--- config.mk ---
export PLATFORM = ihp-sg13g2
export DESIGN_NAME = uart_tx_frame
export DESIGN_NICKNAME = d
export VERILOG_FILES = /design/src/rtl/uart_pkg.sv /design/src/rtl/uart_bit_timer.sv /design/src/rtl/uart_tx_frame.sv
export SDC_FILE = /design/constraint.sdc
export NUM_CORES = 1
export LEC_CHECK = 0
export ABC_AREA = 1
export CORE_MARGIN = 20
export CORE_UTILIZATION = 30
export CTS_CLUSTER_DIAMETER = 150
export CTS_CLUSTER_SIZE = 5
export DETAILED_ROUTE_END_ITERATION = 8
export DONT_BUFFER_PORTS = 1
export PLACE_DENSITY = 0.42
export SYNTH_ARGS = -nofsm -noshare
export SYNTH_HDL_FRONTEND = slang
export SYNTH_SLANG_ARGS = --single-unit
--- constraint.sdc ---
create_clock -name clk -period 1.35 [get_ports clk]
set_input_delay 0.0675 -clock clk [delete_from_list [all_inputs] [get_ports clk]]
set_output_delay 0.0675 -clock clk [all_outputs]
set_load 0.03 [all_outputs]
--- src/rtl/uart_pkg.sv ---
// Shared UART definitions: FSM states, line levels and the parity helper.
// Purely declarative; no latency or backpressure of its own.
// Reused by uart_tx_frame and the future receiver.
package uart_pkg;

  typedef enum logic [2:0] {
    IDLE   = 3'd0,
    START  = 3'd1,
    DATA   = 3'd2,
    PARITY = 3'd3,
    STOP   = 3'd4
  } uart_state_t;

  localparam logic UART_IDLE_LEVEL  = 1'b1;
  localparam logic UART_START_LEVEL = 1'b0;
  localparam logic UART_STOP_LEVEL  = 1'b1;

  // Narrower words are zero-extended by the caller, which leaves the XOR unchanged.
  function automatic logic uart_parity(input logic [8:0] word, input logic odd);
    return (^word) ^ odd;
  endfunction

endpackage

--- src/rtl/uart_bit_timer.sv ---
// Bit-period counter: baud pulses in the last cycle of every CLKS_PER_BIT-cycle period.
// Latency: clr restarts the period on the next cycle; baud is combinational on the count.
// No backpressure: counts whenever en is high, holds when low.
module uart_bit_timer #(
  parameter int CLKS_PER_BIT = 16,
  localparam int CW = (CLKS_PER_BIT > 1) ? $clog2(CLKS_PER_BIT) : 1
) (
  input  logic          clk,
  input  logic          reset,
  input  logic          clr,
  input  logic          en,
  output logic          baud,
  output logic [CW-1:0] count
);

  assign baud = en && (count == CW'(CLKS_PER_BIT - 1));

  always_ff @(posedge clk or negedge reset) begin
    if (!reset) begin
      count <= '0;
    end else if (clr) begin
      count <= '0;
    end else if (en) begin
      count <= baud ? '0 : count + 1'b1;
    end
  end

endmodule

--- src/rtl/uart_tx_frame.sv ---
// UART transmitter: start, DATA_BITS LSB-first, optional parity (UART_TX_PARITY_EN), STOP_BITS stops.
// Latency: tx falls one cycle after the accepting edge; frames can run back to back.
// Backpressure: in_ready only in IDLE and in the last cycle of the last stop bit.
module uart_tx_frame
  import uart_pkg::*;
#(
  parameter int DATA_BITS    = 8,
  parameter int CLKS_PER_BIT = 16,
  parameter int STOP_BITS    = 1,
  parameter int PARITY_ODD   = 0,
  parameter int CNT_W        = $clog2(DATA_BITS + 1)
) (
  input  logic                 clk,
  input  logic                 reset,
  input  logic [DATA_BITS-1:0] data,
  input  logic                 in_valid,
  output logic                 in_ready,
  output logic                 tx,
  output logic                 busy,
  output logic                 baud,
  output logic [CNT_W-1:0]     bit_count,
  output logic                 start
);

  localparam int TW = (CLKS_PER_BIT > 1) ? $clog2(CLKS_PER_BIT) : 1;

  if (DATA_BITS < 5 || DATA_BITS > 9) begin : g_bad_data_bits
    $error("uart_tx_frame: DATA_BITS must be 5..9");
  end
  if (CLKS_PER_BIT < 2) begin : g_bad_clks_per_bit
    $error("uart_tx_frame: CLKS_PER_BIT must be >= 2");
  end
  if (STOP_BITS < 1 || STOP_BITS > 2) begin : g_bad_stop_bits
    $error("uart_tx_frame: STOP_BITS must be 1 or 2");
  end
  if (PARITY_ODD < 0 || PARITY_ODD > 1) begin : g_bad_parity_odd
    $error("uart_tx_frame: PARITY_ODD must be 0 or 1");
  end

  uart_state_t          state, next_state;
  logic [DATA_BITS-1:0] shreg;
  logic                 stop_cnt;
  logic                 active;
  logic                 accept;
  logic                 last_stop;
  logic                 last_data;
  logic [TW-1:0]        tick;
`ifdef UART_TX_PARITY_EN
  logic                 par_bit;
`endif

  assign active    = (state != IDLE);
  assign accept    = in_valid && in_ready;
  assign last_stop = (stop_cnt == 1'(STOP_BITS - 1));
  assign last_data = (bit_count == CNT_W'(DATA_BITS - 1));

  uart_bit_timer #(.CLKS_PER_BIT(CLKS_PER_BIT)) u_bit_timer (
    .clk   (clk),
    .reset (reset),
    .clr   (accept),
    .en    (active),
    .baud  (baud),
    .count (tick)
  );

  always_ff @(posedge clk or negedge reset) begin
    if (!reset) begin
      state <= IDLE;
    end else begin
      state <= next_state;
    end
  end

  always_comb begin
    next_state = state;
    case (state)
      IDLE:   if (accept) next_state = START;
      START:  if (baud) next_state = DATA;
`ifdef UART_TX_PARITY_EN
      DATA:   if (baud && last_data) next_state = PARITY;
`else
      DATA:   if (baud && last_data) next_state = STOP;
`endif
      PARITY: if (baud) next_state = STOP;
      STOP:   if (baud && last_stop) next_state = accept ? START : IDLE;
      default: next_state = IDLE;
    endcase
  end

  always_comb begin
    tx       = UART_IDLE_LEVEL;
    busy     = active;
    start    = 1'b0;
    in_ready = (state == IDLE) || ((state == STOP) && baud && last_stop);
    case (state)
      START: begin
        tx    = UART_START_LEVEL;
        start = (tick == '0);
      end
      DATA:   tx = shreg[0];
`ifdef UART_TX_PARITY_EN
      PARITY: tx = par_bit;
`endif
      STOP:   tx = UART_STOP_LEVEL;
      default: tx = UART_IDLE_LEVEL;
    endcase
  end

  // bit_count doubles as the data-bit index and holds DATA_BITS until the frame ends.
  always_ff @(posedge clk or negedge reset) begin
    if (!reset) begin
      shreg     <= '0;
      bit_count <= '0;
      stop_cnt  <= 1'b0;
`ifdef UART_TX_PARITY_EN
      par_bit   <= 1'b0;
`endif
    end else if (accept) begin
      shreg     <= data;
      bit_count <= '0;
      stop_cnt  <= 1'b0;
`ifdef UART_TX_PARITY_EN
      par_bit   <= uart_parity(9'(data), PARITY_ODD != 0);
`endif
    end else if (baud) begin
      case (state)
        DATA: begin
          shreg     <= shreg >> 1;
          bit_count <= bit_count + 1'b1;
        end
        STOP: begin
          if (last_stop) bit_count <= '0;
          else           stop_cnt  <= stop_cnt + 1'b1;
        end
        default: ;
      endcase
    end
  end

endmodule

==> out/results.tsv <==
metric	value	unit
status	finished, final reports clean	
max-fanout violation count	0	
syn_area_per_cell	14.1	µm²
vias in the first global route	968	
P_leak	0.245	µW
drt wl/cell	23.2	µm
Final min period	1110	ps
Hold/Removal Path Class	in -> reg	
clk slew on worst S/H paths	40	ps
Top FF cell, synth	dfrbpq_1	
Hold Fails Final Rpt	0	
CTS Sinks	19	
fmax	900	MHz
register area	931	µm²
Final Max Tran Viols	0	
final WL	3.68	mm
drt pass-1 iters	4	
Die Wd	120	µm
family with the most delay on the worst path	simple AND/OR/NAND/NOR gates	
top cells by area, synth	dfrbpq_1 48%, a21oi_1 9.4%, nand2_1 7.5%	
Final TNS setup	0	ps
Yosys top cell by area	dfrbpq_1	
Crit. End Element	flop	
CP Max Fanout	8	
RSZ-0062 raised after global routing	false	
WP data required	1420	ps
n_diodes	0	
CTS tree	done	
crit start category	flop	
Post-synth top cells	20 x a21oi_1, 20 x inv_1, 20 x nand2_1	
htree depth	2	
power density cells	1030	nW/µm²
Root Driver	buf_4	
Yosys top cell area share	0.483	
CP bufs+invs	1	
Die H	120	µm
MaxCap Viol Count	0	
Vias per Instance	5.89	
Mapped Cells	137	
total global routing overflow	0	
crit path cell chain	nand2_2, nor3_2, nand2_2, buf_1, nand3_1, nand2_1, nand2_1	
Longest Clk Path Bufs	2	
Synth Warn #	1	
n_taps	0	
area of the multi-input gates	851	µm²
Setup Fix Bufs, Post-CTS	0	
sequential-to-total area share from yosys stat	0.483	
GR Util All Layers	0.0374	
worst-margin pin slew	318	ps
area of the die	14400	µm²
Mapped Nets	148	
half-perimeter wire length after placement	2.70	mm
Via Count	936	
nets	171	
PostCTS Resize Cnt	0	
fin crit share	0.823	
count of cell types in the netlist	20	
I/O Buffers	0	
Setup Skew	3.41	ps
Initial Utilization	0.320	
Critical Path Max Stage Delay	210	ps
worst hold slack	4.21	ps
Core Region	6020	µm²
largest net degree at the start of global routing	20	
layout overhead on the synthesized area	12.5	%
worst relative slew slack	0.873	
FP Rows	20	
initial antenna violation count	0	
Final setup viols	0	
clock latency on the worst-skew pair	190	ps
first-pass GRT wire length	5.73	mm
hold_buf cts	7	
ratio of cells with drive above 1 in the final layout	0.107	
routability cong.	0.497	
DR DRC count	0	
CP arrival	1180	ps
IO Count	20	
remaining antenna violation count	0	
synthesized area	1930	µm²
critical path's slowest cell	dfrbpq_1	
VDD IR max	8.81	mV
CTS Buf Count	5	
FF+latch count, synth	19	
CP Class	reg -> reg	
drt initial violations	35	
FILL cells	416	
-- layer usage --
| layer | routed length [µm] | track usage |
|---|---|---|
| Metal3 | 1610 | 0.0602 |
| Metal4 | 71 | 0 |
| Metal5 | 0 | 0 |
| Metal2 | 2000 | 0.0933 |
-- registers in the layout, summed over array words and instances (netlist names) --
register           cells
bit_count              4
shreg                  8
state                  3
u_bit_timer.count      4
-- through the flow --
| stage | worst slack [ps] | power [µW] | util | instances | instance area [µm²] |
|---|---|---|---|---|---|
| 6_report | 239 | 2240 | 0.360 | 159 | 2170 |
| 5_1_grt | 116 | 2410 | 0.360 | 159 | 2170 |
| 4_1_cts | 237 | 2260 | 0.357 | 156 | 2150 |
| 3_5_place_dp | 249 | 1970 | 0.325 | 143 | 1960 |
| 3_3_place_gp | 250 | 1960 | 0.325 | 143 | 1960 |
| 2_1_floorplan | 339 | 1800 | - | 137 | 1930 |
-- cell type report --
cell class                 instances  area share
sequential                        19       0.429
clock inverter                     1     0.00251
timing repair buffer              19      0.0928
clock buffer                       5      0.0334
multi-input combinational         95       0.392
inverter                          20      0.0502
-- cells in the final DEF (no fill, tap or decap) --
master	count
inv_1	21
a21oi_1	20
nand2_1	20
dfrbpq_1	19
nor2_1	17
buf_1	12
nand3_1	9
dlygate4sd3_1	7
nand2_2	6
o21ai_1	5
buf_4	5
nand4_1	4
nand2b_1	3
nor2b_2	2
nor3_2	2
nor3_1	2
nor2_2	1
nor4_1	1
a221oi_1	1
nand2b_2	1
a22oi_1	1
-- worst register-to-register path: stages (launching register included) --
cell and delay, ps:
dfrbpq_1 210, nand2_2 90, nor3_2 130, nand2_2 150, buf_1 170, nand3_1 120
nand2_1 80, nand2_1 40
-- final timing paths --
| check | start | to | slack [ps] | cells after the start |
|---|---|---|---|---|
| setup / recovery | u_bit_timer.count[1] | bit_count[2] | 240 | 7 |
| hold / removal | data[7] | shreg[7] | 4 | 2 |
| setup reg to reg | u_bit_timer.count[1] | bit_count[2] | 240 | 7 |
| hold reg to reg | shreg[7] | shreg[7] | 300 | 2 |
| max in group asynchronous | reset | u_bit_timer.count[1] | 390 | 3 |
| min in group asynchronous | reset | state[1] | 540 | 2 |
-- logic make-up after synthesis --
family                 share of synthesized area
buffers and inverters                     0.0762
and+or+nand+nor                            0.310
DFF                                        0.483
AOI/OAI and AO/OA                          0.131
-- power breakdown --
group          internal (µW)  switching [µW]
Clock                    138             131
Sequential              1100             115
Combinational            269             485
(Power assumes the default switching activity.)
